`config.mk`:
```
export PLATFORM = asap7
export DESIGN_NAME = instr_fetch_unit
export DESIGN_NICKNAME = d
export VERILOG_FILES = /design/src/rtl/instr_fetch_unit.sv
export SDC_FILE = /design/constraint.sdc
export NUM_CORES = 1
export LEC_CHECK = 0
export BUFFER_PORTS_ARGS = -buffer_cell BUFx3_ASAP7_75t_R
export CAP_MARGIN = 20
export CORE_MARGIN = 3
export CORE_UTILIZATION = 29
export CORNER = BC
export CTS_CLUSTER_DIAMETER = 20
export DETAILED_ROUTE_END_ITERATION = 16
export PLACE_DENSITY = 0.51
export SYNTH_ARGS = -nofsm -noshare
export SYNTH_HDL_FRONTEND = slang
export SYNTH_SLANG_ARGS = --single-unit
```
`constraint.sdc`:
```
# times in ps, capacitances in fF
create_clock -name clk -period 185 [get_ports clk]
set_input_delay 0 -clock clk [delete_from_list [all_inputs] [get_ports clk]]
set_output_delay 0 -clock clk [all_outputs]
set_load 0.5 [all_outputs]
```
`src/rtl/instr_fetch_unit.sv`:
```
// Fetch stage between the program counter and decode: issues one instruction-memory
// request at a time, advances or redirects the PC, and queues fetched words for decode.
module instr_fetch_unit #(
    parameter int ADDR_WIDTH = 32,
    parameter int DATA_WIDTH = 32,
    parameter int FIFO_DEPTH = 2
) (
    input  logic                  clk,
    input  logic                  reset,
    input  logic [ADDR_WIDTH-1:0] current_address,
    output logic [ADDR_WIDTH-1:0] next_address,
    output logic                  pc_write,
    output logic                  imem_req_valid,
    output logic [ADDR_WIDTH-1:0] imem_req_addr,
    input  logic                  imem_req_ready,
    input  logic                  imem_rsp_valid,
    input  logic [DATA_WIDTH-1:0] imem_rsp_data,
    input  logic                  redirect_valid,
    input  logic [ADDR_WIDTH-1:0] redirect_addr,
    output logic                  out_valid,
    output logic [DATA_WIDTH-1:0] out_instr,
    output logic [ADDR_WIDTH-1:0] out_pc,
    input  logic                  out_ready
);

    localparam int PTR_W = (FIFO_DEPTH > 1) ? $clog2(FIFO_DEPTH) : 1;
    localparam int CNT_W = $clog2(FIFO_DEPTH + 1);
    localparam logic [CNT_W-1:0]      DEPTH_C = CNT_W'(FIFO_DEPTH);
    localparam logic [ADDR_WIDTH-1:0] INCR_C  = ADDR_WIDTH'(3'd4);

    typedef enum logic [1:0] {
        ST_START = 2'd0,
        ST_REQ   = 2'd1,
        ST_WAIT  = 2'd2,
        ST_DRAIN = 2'd3
    } state_t;

    state_t                  state_r;
    state_t                  state_nxt_s;
    logic [ADDR_WIDTH-1:0]   req_pc_r;
    logic [DATA_WIDTH-1:0]   instr_mem_r [FIFO_DEPTH];
    logic [ADDR_WIDTH-1:0]   pc_mem_r    [FIFO_DEPTH];
    logic [PTR_W-1:0]        rd_ptr_r;
    logic [PTR_W-1:0]        wr_ptr_r;
    logic [CNT_W-1:0]        count_r;

    logic                    req_valid_s;
    logic                    push_s;
    logic                    pop_s;
    logic                    flush_s;
    logic                    latch_s;
    logic                    fifo_full_s;
    logic                    fifo_empty_s;
    logic [ADDR_WIDTH-1:0]   redir_tgt_s;
    logic                    unused_redir_lsb_s;

    assign fifo_full_s        = (count_r == DEPTH_C);
    assign fifo_empty_s       = (count_r == {CNT_W{1'b0}});
    assign pop_s              = !fifo_empty_s && out_ready;
    assign redir_tgt_s        = {redirect_addr[ADDR_WIDTH-1:2], 2'b00};
    assign unused_redir_lsb_s = ^redirect_addr[1:0];

    assign imem_req_valid = req_valid_s;
    assign imem_req_addr  = current_address;
    assign out_valid      = !fifo_empty_s;
    assign out_instr      = instr_mem_r[rd_ptr_r];
    assign out_pc         = pc_mem_r[rd_ptr_r];

    // Next-state, PC update and request/FIFO control; a redirect overrides everything after START
    always_comb begin
        state_nxt_s  = state_r;
        next_address = current_address;
        pc_write     = 1'b0;
        req_valid_s  = 1'b0;
        push_s       = 1'b0;
        flush_s      = 1'b0;
        latch_s      = 1'b0;
        case (state_r)
            ST_START: begin
                state_nxt_s = ST_REQ;
            end
            ST_REQ: begin
                if (redirect_valid) begin
                    pc_write     = 1'b1;
                    next_address = redir_tgt_s;
                    flush_s      = 1'b1;
                end else begin
                    // nothing is outstanding in REQ, so only buffer space gates the request
                    req_valid_s = !fifo_full_s;
                    if (req_valid_s && imem_req_ready) begin
                        pc_write     = 1'b1;
                        next_address = current_address + INCR_C;
                        latch_s      = 1'b1;
                        state_nxt_s  = ST_WAIT;
                    end else begin
                        state_nxt_s = ST_REQ;
                    end
                end
            end
            ST_WAIT: begin
                if (redirect_valid) begin
                    pc_write     = 1'b1;
                    next_address = redir_tgt_s;
                    flush_s      = 1'b1;
                    state_nxt_s  = imem_rsp_valid ? ST_REQ : ST_DRAIN;
                end else if (imem_rsp_valid) begin
                    push_s      = 1'b1;
                    state_nxt_s = ST_REQ;
                end else begin
                    state_nxt_s = ST_WAIT;
                end
            end
            ST_DRAIN: begin
                // a response arriving alongside a redirect is the stale one being drained
                if (redirect_valid) begin
                    pc_write     = 1'b1;
                    next_address = redir_tgt_s;
                    flush_s      = 1'b1;
                    state_nxt_s  = imem_rsp_valid ? ST_REQ : ST_DRAIN;
                end else if (imem_rsp_valid) begin
                    state_nxt_s = ST_REQ;
                end else begin
                    state_nxt_s = ST_DRAIN;
                end
            end
            default: begin
                state_nxt_s = ST_START;
            end
        endcase
    end

    // State register and the address of the request in flight
    always_ff @(posedge clk or negedge reset) begin
        if (!reset) begin
            state_r  <= ST_START;
            req_pc_r <= {ADDR_WIDTH{1'b0}};
        end else begin
            state_r <= state_nxt_s;
            if (latch_s) begin
                req_pc_r <= current_address;
            end
        end
    end

    // Instruction buffer: push on response, pop on decode handshake, flush on redirect
    always_ff @(posedge clk or negedge reset) begin
        if (!reset) begin
            rd_ptr_r <= {PTR_W{1'b0}};
            wr_ptr_r <= {PTR_W{1'b0}};
            count_r  <= {CNT_W{1'b0}};
            for (int i = 0; i < FIFO_DEPTH; i++) begin
                instr_mem_r[i] <= {DATA_WIDTH{1'b0}};
                pc_mem_r[i]    <= {ADDR_WIDTH{1'b0}};
            end
        end else if (flush_s) begin
            rd_ptr_r <= {PTR_W{1'b0}};
            wr_ptr_r <= {PTR_W{1'b0}};
            count_r  <= {CNT_W{1'b0}};
        end else begin
            if (push_s) begin
                instr_mem_r[wr_ptr_r] <= imem_rsp_data;
                pc_mem_r[wr_ptr_r]    <= req_pc_r;
                wr_ptr_r              <= wr_ptr_r + PTR_W'(1'b1);
            end
            if (pop_s) begin
                rd_ptr_r <= rd_ptr_r + PTR_W'(1'b1);
            end
            case ({push_s, pop_s})
                2'b10:   count_r <= count_r + CNT_W'(1'b1);
                2'b01:   count_r <= count_r - CNT_W'(1'b1);
                default: count_r <= count_r;
            endcase
        end
    end

    instr_fetch_unit_chk u_chk (
        .clk   (clk),
        .reset (reset),
        .push  (push_s),
        .full  (fifo_full_s)
    );

endmodule

// Invariant checker for the fetch buffer: request gating must prevent a push into a full FIFO.
module instr_fetch_unit_chk (
    input logic clk,
    input logic reset,
    input logic push,
    input logic full
);

    a_no_overflow: assert property (@(posedge clk) disable iff (!reset) !(push && full));

endmodule

```
## After elaboration in Yosys (flattened, before gate mapping)

Cells that the tools add are included.

| word-level totals | value |
|---|---|
| output and inout port bits | 131 |
| logic and storage cells | 78 |
| bits in registers | 166 |
| bits of input ports | 102 |

| cells by class | value |
|---|---|
| muxes and demuxes | 38 |
| bitwise gates (word level) | 3 |
| equality and inequality tests | 7 |
| reduce and logical (&&, ||, !) cells | 13 |
| order comparisons | 3 |
| add/subtract/negate cells | 5 |

Operators with widths:

| kind | number |
|---|---|
| two-way mux 32 bit | 10 |
| bitwise mux 64 bit | 2 |
| case mux 32 bit (2 select lines) | 1 |
| adder 32 x 3 -> 32 bit (second input constant) | 1 |
| demux 32 bit (select 1 bit) | 1 |
| two-way mux 1 bit | 15 |
| two-way mux 2 bit | 6 |
| equality test 2 bit (second input constant) | 4 |
| case mux 2 bit (4 select lines) | 1 |
| equality test 2 x 1 -> 1 bit (second input constant) | 2 |
| greater-or-equal comparator 2 bit (second input constant) | 2 |
| logical NOT 2 bit | 2 |
| inverter 1 -> 2 bit | 2 |
| case mux 2 bit (2 select lines) | 1 |
| nonzero test 2 bit | 2 |
| logical AND 1 bit | 3 |
| nonzero test 3 bit | 1 |
| OR reduction 3 bit | 1 |
| adder 1 bit (second input constant) | 2 |
| adder 2 x 1 -> 2 bit (second input constant) | 1 |
| logical NOT 1 bit | 2 |
| < comparator 2 x 1 -> 1 bit (second input constant) | 1 |
| inequality test 2 bit (second input constant) | 1 |
| case mux 1 bit (2 select lines) | 1 |
| other kinds (4) | 4 |

## Logic depth before layout (Yosys ltp)

Gate-level depths: netlist of run 1.

| depth | value |
|---|---|
| word-level depth | 6 |
| mapped depth | 9 |
| gate-level depth less buffers | 5 |

## Worst setup path before layout of run 1

OpenSTA, ideal clock, no wires.

| path | value |
|---|---|
| kind | reg2reg |
| start | reg state_r[0] |
| end | reg pc_mem_r[10] in the netlist's numbering |
| required time | 170.3 ps |
| period minus slack after synthesis | 202.6 ps |
| slack | -17.6 ps |
| path buffers | 4 |
| stages on the path, launching flop included | 9 |
| library setup time | 14.7 ps |
| data arrival time | 188.0 ps |
| cell sequence | DFFASRHQNx1 -> BUFx4f -> INVx2 -> OR4x1 -> BUFx2 -> NOR2x2 -> BUFx3 -> BUFx2 -> OA21x2 |

| between the ends | value |
|---|---|
| longest elaborated chain between the ends | 5 |
| elaborated cells between the ends (all ways) | 8 |
| those cells by class | eq/ne (3); mux (2); bitwise (1); reduce/logical (2) |

Ends and longest elaborated chain:

| element | line | source |
|---|---|---|
| start: declaration | 38 | `state_t state_r;` |
| start signal: assignment | 138 | `state_r <= state_nxt_s;` |
| equality test 2 bit or equality test 2 x 1 -> 1 bit (tied branches) | 78 | `case (state_r)` |
| OR reduction 3 bit (no source line) | -- |  |
| two-way mux 1 bit | -- |  |
| inverter 1 bit (no source line) | -- |  |
| AND reduction 2 bit (no source line) (*) | -- |  |
| end signal: indexed assignment | 153 | `pc_mem_r[i] <= {ADDR_WIDTH{1'b0}};` |
| end signal: indexed assignment | 162 | `pc_mem_r[wr_ptr_r] <= req_pc_r;` |
| end: declaration | 42 | `logic [ADDR_WIDTH-1:0] pc_mem_r [FIFO_DEPTH];` |

Every way passes the cells marked *; elsewhere a longest branch is shown, timed or not.
A chain may end at the register's enable or synchronous reset.

## Worst setup path after layout of run 1

| path | value |
|---|---|
| start | reg count_r[0] |
| end | out next_address[30] |

| between the ends | value |
|---|---|
| longest elaborated chain between the ends | 6 |

Ends and longest elaborated chain:

| element | line | source |
|---|---|---|
| start: declaration | 45 | `logic [CNT_W-1:0] count_r;` |
| start signal: assignment | 150 | `count_r <= {CNT_W{1'b0}};` |
| start signal: assignment | 158 | `count_r <= {CNT_W{1'b0}};` |
| start signal: assignment | 169 | `2'b10: count_r <= count_r + CNT_W'(1'b1);` |
| equality test 2 bit | 57 | `assign fifo_full_s = (count_r == DEPTH_C);` |
| logical NOT 1 bit | 89 | `req_valid_s = !fifo_full_s;` |
| logical AND 1 bit | 90 | `if (req_valid_s && imem_req_ready) begin` |
| two-way mux 32 bit | 90 |  |
| two-way mux 32 bit | 83 | `if (redirect_valid) begin` |
| case mux 32 bit (2 select lines) | 78 |  |
| end: declaration | 11 | `output logic [ADDR_WIDTH-1:0] next_address,` |

Every way passes these cells.

==> results of run 1 <==
[timing repair]
item	4_1_cts	5_1_grt
hold endpoints to repair	268	0
pin swaps	52	44
resized for setup	181	165
setup buffers	29	12
endpoints found under the setup margin	122	245
gates cloned	27	15
hold buffers	299	0
[power groups by stage]
stage	combinational [mW]	sequential, mW	clock [mW]
finish	1.95	1.91	1.70
global route	2.06	1.93	1.77
CTS	1.90	1.86	1.72
detailed placement	1.64	1.83	0
global placement	1.63	1.83	0
floorplan	0.985	1.79	0
[critical path: cells and delay by family (launching register included)]
| family | cells | cell delay [ps] |
|---|---|---|
| compound gates | 2 | 53 |
| buf+inv | 3 | 40 |
| flops | 1 | 46 |
| simple gates | 2 | 41 |
[layer usage]
metal,up-vias,GRT usage [%],wire length [um]
M1,4889,-,-
M2,7353,16.2,1940
M7,-,0,0
M5,6,1.76,157
M6,0,0,0
M4,111,4.56,699
M3,760,13.9,2300
[state kept, by name, indices dropped and copies added (netlist names)]
signal / cells
wr_ptr_r: 1
pc_mem_r: 64
rd_ptr_r: 1
instr_mem_r: 64
state_r: 2
count_r: 2
req_pc_r: 32
[area by class of cell]
class                   count  area, um2  share of cell area [%]
multi-input cells         704       78.6                    33.9
repair buffers            691       66.7                    28.8
flip-flops and latches    166       62.9                    27.2
tie cells                 166       7.26                    3.14
clock buffers              25       6.90                    2.98
well taps                 162       4.72                    2.04
inverters                  83       3.75                    1.62
clock inverters             7      0.642                   0.277
[metrics by stage]
| step | hold slack, ps | util [%] | setup slack [ps] |
|---|---|---|---|
| 6_report | 3.21 | 47.7 | -60.1 |
| 5_1_grt | 0.895 | 47.7 | -67.0 |
| 4_1_cts | 0.137 | 45.7 | -60.9 |
| 3_5_place_dp | 15.2 | 36.7 | -1.95 |
| 3_3_place_gp | 15.0 | 36.7 | -4.47 |
| 2_1_floorplan | -16.9 | - | -1.42 |
[layout by cell type, fill, tap and decap left out, types with 5 or more instances in the layout]
cell,synthesis,layout
AND2x2,88,29
OR2x2,13,12
OA21x2,116,116
AND2x4,0,59
DFFASRHQNx1,166,166
BUFx12,0,5
OA211x2,15,15
NAND3x1,6,6
NOR2x2,1,22
AOI211x1,5,5
NOR3x1,5,5
AND4x1,18,17
BUFx3,10,284
AND3x1,29,27
TIEHIx1,1,166
AOI21x1,39,39
BUFx6f,2,58
AO21x1,124,124
NOR2x1,70,50
BUFx2,90,300
NAND2x2,0,65
BUFx4f,3,9
BUFx16f,0,16
AO32x1,8,8
OR3x1,12,12
AND5x2,3,6
BUFx12f,0,40
INVx1,82,78
NAND2x1,111,46
[kinds of logic after synthesis]
kind of cell / count (synthesis) / synth area share [%]
AO/OA/AOI/OAI: 328 / 23.5
XOR/XNOR: 5 / 0.558
other: 1 / 0.0304
flip-flops: 166 / 43.8
buffers and inverters: 188 / 8.16
AND/OR/NAND/NOR: 369 / 24.0
[worst min path at each step]
stage	endpoint	depth (start not counted)
after floorplan	count_r[0]	0
after global placement	instr_mem_r[54]	2
after detailed placement	instr_mem_r[42]	2
after CTS	instr_mem_r[47]	6
after global routing	instr_mem_r[56]	6
final	req_pc_r[4]	6
==> flow_metrics.tcl, run 1 <==
set metrics [dict create \
    netlist_area_um2 144 \
    worstReg2RegEnd "pc_mem_r[51]" \
    dp_cells 1602 \
    internal_power_mw 3.88 \
    postSynthAreaPerCell_um2 0.136 \
    setup_tns_ps -5029 \
    die_y_um 28.3 \
    synth.most_common_cell "DFFASRHQNx1" \
    first_iter_violations 220 \
    wl_per_cell_um 2.55 \
    gp_congestion 0.540 \
    yosysWarnings 1 \
    maxSlewHeadroom_pct 68.7 \
    final_nets 1931 \
    rsz0062_at_grt "yes" \
    synth_commonest_cells "DFFASRHQNx1 (166), AO21x1 (124), OA21x2 (116), NAND2x1 (111), BUFx2 (90)" \
    p_leak_nw 160 \
    synth-seq-cells 166 \
    die_x_um 28.3 \
    worst_ep_arrival_time_ps 245 \
    clock_skew_ps 5.33 \
    io_buffers 230 \
    post_dp_cell_area_um2 178 \
    regToRegStartpoint "state_r[0]" \
    slew_viol_final 0 \
    h-tree-depth 4 \
    coreArea_um2 485 \
    path_cells "INVx2 -> OA211x2 -> AND5x2 -> BUFx6f -> NAND2x1 -> OA211x2 -> BUFx3" \
    max_stage_delay_ps 46 \
    synth_top_area_share_pct 43.8 \
    reg2reg_slack_ps -30 \
    reg2reg_depth 10 \
    clock.fmax_mhz 4080 \
    vdd_drop_max_uv 9060 \
    cap_violations 0 \
    clkTransAtPathRegs_ps 12 \
    switching_share_pct 30.3 \
    fillers 2513 \
    fin_cells 2004 \
    fp-row-count 81 \
    numClockSinks 166 \
    start_kind "flop" \
    yosysSeqAreaShare_pct 43.8 \
    min_from "current_address[4]" \
    drt-pass1-iter-count 4 \
    grt_pass1_vias 11900 \
    gr-total-overflow 0 \
    period_needed_ps 245 \
    drt.antenna.violating_nets 0 \
    grt_max_degree 37 \
    synth_cells 1057 \
    status "complete, but fails checks" \
    fin_area_um2 232 \
    worst-path-max-fanout 5 \
    grt_use_total_pct 7.42 \
    wl_um 5100 \
    synth.area.top_cells "DFFASRHQNx1 (44%), OA21x2 (8.2%), AO21x1 (7.5%), NAND2x1 (6.8%), AND2x2 (5.4%)" \
    power_switching_mw 1.68 \
    crit_top_cell "OA211x2" \
    syn2layout_area_growth_pct 61.1 \
    p_clk_share_pct 30.6 \
    drcViolationCount 0 \
    violations "negative setup slack" \
    setup_ws_ps -60.1 \
    drive_gt1_share_pct 58.3 \
    cts_tree "done" \
    synth_cell_types 40 \
    min_path_type "input pin to flop" \
    cts_buffers 17 \
    combPwrFrac_pct 35.1 \
    worst_ep_required_time_ps 185 \
    crit_end "next_address[30]" \
    path_class "flop to primary output" \
    cp-startpoint "count_r[0]" \
    p_seq_share_pct 34.3 \
    cts-root-buf "BUFx8" \
    critPathCaptureType "primary output" \
    die-area_um2 799 \
    vias_per_cell 6.55 \
    grt_pass1_wl_um 7350 \
    worst_slew_pin_slew_ps 100 \
    crit_path_top_delay_cell "DFFASRHQNx1" \
    synthArstFlopShare_pct 100 \
    ys.flop_type "DFFASRHQNx1" \
    vias 13100 \
    powerDensity_nw_per_um2 24000 \
    start_util_pct 29.6 \
    clk_path_buf_depth 2 \
    synth_top_cell_by_area "DFFASRHQNx1" \
    clk_latency_ps 62 \
    io_pins 233 \
    setup_viol 229 \
    hpwlAfterDp_um 3350 \
    fin_crit_sh_pct 132 \
    hold_viol_final 0 \
    power.total_mw 5.56 \
    diodes 0 \
]
(Power assumes the default switching activity.)
==> inputs of run 2 (changes only) <==
--- a/config.mk
+++ b/config.mk
@@ -5,6 +5,7 @@
 export SDC_FILE = /design/constraint.sdc
 export NUM_CORES = 1
 export LEC_CHECK = 0
+export ABC_AREA = 1
 export BUFFER_PORTS_ARGS = -buffer_cell BUFx3_ASAP7_75t_R
 export CAP_MARGIN = 20
 export CORE_MARGIN = 3
@@ -12,7 +13,8 @@
 export CORNER = BC
 export CTS_CLUSTER_DIAMETER = 20
 export DETAILED_ROUTE_END_ITERATION = 16
-export PLACE_DENSITY = 0.51
+export PLACE_DENSITY = 0.59
 export SYNTH_ARGS = -nofsm -noshare
 export SYNTH_HDL_FRONTEND = slang
 export SYNTH_SLANG_ARGS = --single-unit
+export TNS_END_PERCENT = 10
==> run 2 against run 1 <==
Effect of this change:
- the run still ends with negative setup slack unresolved
- fmax is 0.70% lower
- hold slack gained 0.54 ps
- critical path depth rose by 2
- combinational power rose by 110%
- count of clock-buffer cells in the layout is 1 lower
- clock skew rose by 0.18 ps
- core utilization shrank 6.5 points
- non-clock buffer count is 108 lower
- sequential share of layout area is 3.0 points higher
==> flow_metrics.tcl, run 2 <==
set metrics [dict create \
    status "complete, but fails checks" \
    violations "negative setup slack" \
    grt_pass1_vias 11400 \
    vias_per_cell 6.24 \
    vias 12000 \
    drt-pass1-iter-count 4 \
    die_y_um 28.7 \
    vdd_drop_max_uv 11300 \
    dp_cells 1621 \
    p_seq_share_pct 29.0 \
    cts_buffers 17 \
    clk_path_buf_depth 2 \
    power_switching_mw 2.74 \
    setup_ws_ps -61.9 \
    postSynthAreaPerCell_um2 0.138 \
    final_nets 1851 \
    drcViolationCount 0 \
    slew_viol_final 0 \
    start_util_pct 29.4 \
    clkTransAtPathRegs_ps 12 \
    cts_tree "done" \
    worst_ep_arrival_time_ps 247 \
    rsz0062_at_grt "yes" \
    fillers 2420 \
    fp-row-count 83 \
    worst_ep_required_time_ps 185 \
    regArea_um2 62.9 \
    synth_top_area_share_pct 42.2 \
    io_buffers 230 \
    gp_congestion 0.553 \
    grt_pass1_wl_um 6610 \
    cts-root-buf "BUFx8" \
    p_clk_share_pct 19.4 \
    wl_um 4370 \
    hold_viol_final 0 \
    yosysSeqAreaShare_pct 42.2 \
    clock_skew_ps 5.51 \
    p_leak_nw 123 \
    coreArea_um2 507 \
    ys.flop_type "DFFASRHQNx1" \
    critPathCaptureType "primary output" \
    worst-path-max-fanout 4 \
    syn2layout_area_growth_pct 39.9 \
    hpwlAfterDp_um 3320 \
    die_x_um 28.7 \
    maxSlewHeadroom_pct 68.1 \
    drt.antenna.violating_nets 0 \
    synth-seq-cells 166 \
    grt_max_degree 46 \
    wl_per_cell_um 2.27 \
    mostFrequentLayoutCell "BUFx3" \
    min_path_type "input pin to flop" \
    finish.utilization_pct 41.2 \
    powerDensity_nw_per_um2 37800 \
    setup_viol 241 \
    switching_share_pct 34.7 \
    netlist_area_um2 149 \
    synth_top_cell_by_area "DFFASRHQNx1" \
    multi_input_area_um2 73.5 \
    start_kind "flop" \
    path_class "flop to primary output" \
    hold_ws_ps 3.75 \
    grt_use_total_pct 6.36 \
    h-tree-depth 4 \
    synth_cell_types 35 \
    layout_common_cells "BUFx3 (278), BUFx2 (271), DFFASRHQNx1 (166), TIEHIx1 (166), NOR2x1 (127)" \
    fin_cells 1927 \
    diodes 0 \
    gr-total-overflow 0 \
    first_iter_violations 198 \
    combPwrFrac_pct 51.6 \
    synth.area.top_cells "DFFASRHQNx1 (42%), NOR2x1 (7.6%), AO21x1 (6.9%), NAND2x1 (6.6%), AOI21x1 (5.9%)" \
    clk_latency_ps 61 \
    fin_crit_sh_pct 133 \
    synthArstFlopShare_pct 100 \
    yosysWarnings 1 \
    drive_gt1_share_pct 47.0 \
    power.total_mw 7.89 \
    period_needed_ps 247 \
    clock.fmax_mhz 4050 \
    top_regs "instr_mem_r x64, pc_mem_r x64, req_pc_r x32" \
    synth_cells 1079 \
    die-area_um2 823 \
    synth_commonest_cells "DFFASRHQNx1 (166), NOR2x1 (130), AO21x1 (117), NAND2x1 (113), AND2x2 (94)" \
    io_pins 233 \
    numClockSinks 166 \
    worst_slew_pin_slew_ps 102 \
    cap_violations 0 \
    internal_power_mw 5.15 \
    synth.most_common_cell "DFFASRHQNx1" \
]
==> run 2: changes by cell type in the layout (fill, tap and decap cells not counted), moves of 15 or more <==
cell | previous run | this run
AND2x2 | 29 | 91
AOI22x1 | 0 | 18
AND2x4 | 59 | 3
AOI21x1 | 39 | 76
NOR2x1 | 50 | 127
NAND2x2 | 65 | 9
OAI21x1 | 4 | 37
BUFx12f | 40 | 3
BUFx6f | 58 | 32
OA21x2 | 116 | 70
NAND2x1 | 46 | 107
AND4x1 | 17 | 2
BUFx2 | 300 | 271
==> run 2: cells by family (layout without fill, tap and decap cells) <==
kind of cell	after synthesis	count (layout)	share of synthesized area, %
AO/OA/AOI/OAI	333	333	23.6
XOR/XNOR	9	9	0.967
buffers and inverters	179	696	9.21
flip-flops	166	166	42.2
other	1	166	0.0293
AND/OR/NAND/NOR	391	391	24.1
==> run 2: critical path: stages (launching register included) <==
cell         delay (ps)
DFFASRHQNx1          45
BUFx3                18
OAI21x1              20
NOR2x2               19
NAND2x2              16
NOR2x2               12
NAND3x1              14
AND2x2               18
OAI21x1               7
BUFx3                14
==> run 2: through the flow <==
stage | area [um2] | setup slack (ps) | setup TNS, ps
final | 209 | -61.9 | -4872
after global routing | 209 | -70.9 | -6460
after CTS | 208 | -66.2 | -5036
after detailed placement | 180 | -7.50 | -58.2
after global placement | 180 | -3.84 | -24.8
after floorplan | 156 | -7.41 | -419
==> run 2: layout make-up <==
class                           count  share of cell area, %
Multi-Input combinational cell    733                   35.2
Sequential cell                   166                   30.1
Timing Repair Buffer              583                   23.8
Tie cell                          166                   3.48
Clock buffer                       24                   2.96
Tap cell                          166                   2.32
Inverter                           82                   1.84
Clock inverter                      7                  0.265
==> run 2: layer usage <==
metal  global-route usage (%)  wire length [um]  up-vias
M2                       13.2              1600     6580
M4                       4.11               629      146
M3                       11.8              1950      630
M1                          -                 -     4665
M6                          0                 0        0
M5                       2.11               191        6
M7                          0                 0        -
==> run 2: power groups by stage <==
stage | Combinational [mW] | Sequential (mW) | Clock (mW)
after floorplan | 2.52 | 2.28 | 0
after global placement | 3.84 | 2.31 | 0
after detailed placement | 3.86 | 2.31 | 0
after CTS | 4.12 | 2.29 | 1.56
after global routing | 4.32 | 2.31 | 1.60
final | 4.07 | 2.29 | 1.53
==> run 2: worst paths after layout <==
kind                                    from               end  slack, ps  cells after the start
setup / recovery                  count_r[1]  next_address[26]        -62                      9
hold / removal             imem_rsp_data[20]   instr_mem_r[52]          4                      6
setup reg to reg                  state_r[0]   instr_mem_r[27]        -21                      8
hold reg to reg                  req_pc_r[7]      pc_mem_r[39]         46                      2
max in group asynchronous              reset   instr_mem_r[35]         83                      7
min in group asynchronous              reset      pc_mem_r[12]          8                      6
==> run 2: timing repair <==
action / 4_1_cts / 5_1_grt
hold endpoints to repair: 267 / 0
setup buffers: 8 / 1
endpoints found under the setup margin: 216 / 257
cloned: 0 / 0
hold buffers: 267 / 0
resized for setup: 39 / 13
pin swaps: 27 / 24
==> inputs of run 3 (changes only) <==
--- a/config.mk
+++ b/config.mk
@@ -13,8 +13,10 @@
 export CORNER = BC
 export CTS_CLUSTER_DIAMETER = 20
 export DETAILED_ROUTE_END_ITERATION = 16
-export PLACE_DENSITY = 0.59
+export SETUP_SLACK_MARGIN = 40.0
 export SYNTH_ARGS = -nofsm -noshare
 export SYNTH_HDL_FRONTEND = slang
+export SYNTH_HIERARCHICAL = 1
+export SYNTH_MINIMUM_KEEP_SIZE = 0
 export SYNTH_SLANG_ARGS = --single-unit
 export TNS_END_PERCENT = 10
==> run 3 against run 2 <==
Effect of this change:
- fmax fell by 1.6%
- register-to-register slack got worse by 10 ps
- the run still ends with negative setup slack unresolved
- critical path type unchanged
- largest cell class unchanged
- wire length rose by 0.55%
- final area rose by 1.2%
- first-iteration DRC count fell by 11%
- area after synthesis did not move
- critical path depth rose by 1
- total power rose by 1.6%
==> flow_metrics.tcl, run 3 <==
set metrics [dict create \
    combPwrFrac_pct 50.9 \
    fillers 2439 \
    die-area_um2 823 \
    cts-root-buf "BUFx8" \
    drcViolationCount 0 \
    drt.antenna.violating_nets 0 \
    power_switching_mw 2.82 \
    synth_cells 1079 \
    vias 12100 \
    yosysSeqAreaShare_pct 42.2 \
    reg2reg_depth 7 \
    maxSlewHeadroom_pct 69.6 \
    fin_crit_sh_pct 136 \
    synth_top_cell_by_area "DFFASRHQNx1" \
    p_clk_share_pct 20.7 \
    synth-seq-cells 166 \
    synth_compound_area_share_pct 23.6 \
    p_leak_nw 124 \
    switching_share_pct 35.2 \
    synth.area.top_cells "DFFASRHQNx1 (42%), NOR2x1 (7.6%), AO21x1 (6.9%), NAND2x1 (6.6%), AOI21x1 (5.9%)" \
    vdd_drop_max_uv 9710 \
    fin_cells 1938 \
    gr-total-overflow 0 \
    clkTransAtPathRegs_ps 14 \
    hold_ws_ps 2.01 \
    cts_tree "done" \
    slew_viol_final 0 \
    grt_max_degree 61 \
    gp_congestion 0.562 \
    synthArstFlopShare_pct 100 \
    cts_buffers 17 \
    setup_viol 243 \
    numClockSinks 166 \
    worst_ep_arrival_time_ps 251 \
    period_needed_ps 251 \
    grt_pass1_wl_um 6670 \
    min_path_type "input pin to flop" \
    status "complete, but fails checks" \
    fp-row-count 83 \
    synthSimpleGateAreaFrac_pct 24.1 \
    ys.flop_type "DFFASRHQNx1" \
    dp_cells 1615 \
    syn2layout_area_growth_pct 41.6 \
    diodes 0 \
    die_y_um 28.7 \
    powerDensity_nw_per_um2 38000 \
    wl_um 4390 \
    hpwlAfterDp_um 3270 \
    worst_ep_required_time_ps 185 \
    io_buffers 230 \
    top_regs "instr_mem_r x64, pc_mem_r x64, req_pc_r x32" \
    postSynthAreaPerCell_um2 0.138 \
    setup_ws_ps -65.9 \
    io_pins 233 \
    internal_power_mw 5.20 \
    path_class "flop to primary output" \
    regArea_um2 62.9 \
    worst_slew_pin_slew_ps 97.4 \
    synth_comb_area_leader "simple AND/OR/NAND/NOR gates" \
    cap_violations 0 \
    mostFrequentLayoutCell "BUFx3" \
    post_dp_cell_area_um2 179 \
    die_x_um 28.7 \
    layout_common_cells "BUFx3 (285), BUFx2 (271), DFFASRHQNx1 (166), TIEHIx1 (166), NOR2x1 (125)" \
    finish.utilization_pct 41.7 \
    first_iter_violations 176 \
    clk_latency_ps 62 \
    synth.most_common_cell "DFFASRHQNx1" \
    synth_commonest_cells "DFFASRHQNx1 (166), NOR2x1 (130), AO21x1 (117), NAND2x1 (113), AND2x2 (94)" \
    critPathCaptureType "primary output" \
    multi_input_area_um2 73.8 \
    fin_area_um2 211 \
    grt_pass1_vias 11400 \
    synth_xor_area_share_pct 0.967 \
    final_nets 1861 \
    vias_per_cell 6.25 \
    start_util_pct 29.4 \
    violations "negative setup slack" \
    synth_top_area_share_pct 42.2 \
    drive_gt1_share_pct 47.7 \
    coreArea_um2 507 \
    yosysWarnings 32 \
    h-tree-depth 4 \
    hold_viol_final 0 \
    power.total_mw 8.02 \
    hold_depth 6 \
    start_kind "flop" \
    worst-path-max-fanout 4 \
    p_seq_share_pct 28.4 \
    drt-pass1-iter-count 4 \
    rsz0062_at_grt "yes" \
    wl_per_cell_um 2.27 \
    clk_path_buf_depth 2 \
    clock_skew_ps 5.61 \
    grt_use_total_pct 6.41 \
    yosys.area_share.adder_pct 0 \
    clock.fmax_mhz 3990 \
    synth_cell_types 35 \
    netlist_area_um2 149 \
]
## run 3: cell types whose count changed in the layout (fill, tap and decap cells not counted), sizes merged
cell and delta:
BUF +7, CKINVDC +4
## run 3: metal layers
| metal | global-route usage, % | vias up | routed length [um] |
|---|---|---|---|
| M4 | 4.35 | 141 | 656 |
| M7 | 0 | - | 0 |
| M2 | 13.2 | 6648 | 1570 |
| M1 | - | 4686 | - |
| M3 | 12.1 | 631 | 1980 |
| M5 | 1.96 | 2 | 177 |
| M6 | 0 | 0 | 0 |
## run 3: kinds of logic (layout without fill, tap and decap cells)
logic type                Yosys count  count (layout)
xor gates and xnor gates            9               9
buffers and inverters             179             707
DFF                               166             166
other                               1             166
AOI/OAI and AO/OA                 333             333
and+or+nand+nor                   391             391
## run 3: metrics by stage
step / setup TNS [ps] / worst slack [ps]
global route: -7496 / -74.5
floorplan: -419 / -7.41
detailed placement: -221 / -8.98
finish: -5372 / -65.9
global placement: -130 / -6.64
CTS: -5338 / -68.2
## run 3: critical path: stages (launching register included)
cell and delay [ps]:
DFFASRHQNx1 46, BUFx3 19, OAI21x1 16, BUFx6f 17
NOR2x2 9, BUFx6f 17, NAND2x2 8, XOR2x2 21
NAND2x1 7, OA21x2 16, BUFx3 12
## run 3: power by group through the flow
stage	logic [mW]	registers (mW)	clock network, mW
after floorplan	2.52	2.28	0
after global placement	3.84	2.30	0
after detailed placement	3.85	2.31	0
after CTS	4.12	2.28	1.69
after global routing	4.33	2.30	1.73
final	4.08	2.28	1.66
## run 3: final cells by class
class	instances	area share (%)
flip-flops and latches	166	29.8
inverters	82	1.81
multi-input cells	733	34.9
clock inverters	11	0.973
well taps	166	2.29
tie cells	166	3.44
clock buffers	21	2.93
repair buffers	593	23.9
## run 3: repair_timing
item / in CTS / in global routing
resized for setup: 49 / 10
hold buffers: 271 / 0
setup buffers: 12 / 8
endpoints found under the setup margin: 265 / 265
pin swaps: 40 / 33
hold endpoints to repair: 257 / 0
## run 3: path summary, 6_finish.rpt
check	start	to	slack (ps)
max reg2reg	state_r[0]	instr_mem_r[44]	-31
min	current_address[19]	req_pc_r[19]	2
min in group asynchronous	reset	instr_mem_r[22]	9
max in group asynchronous	reset	instr_mem_r[20]	114
min reg2reg	req_pc_r[5]	pc_mem_r[37]	47
max	count_r[1]	next_address[4]	-66
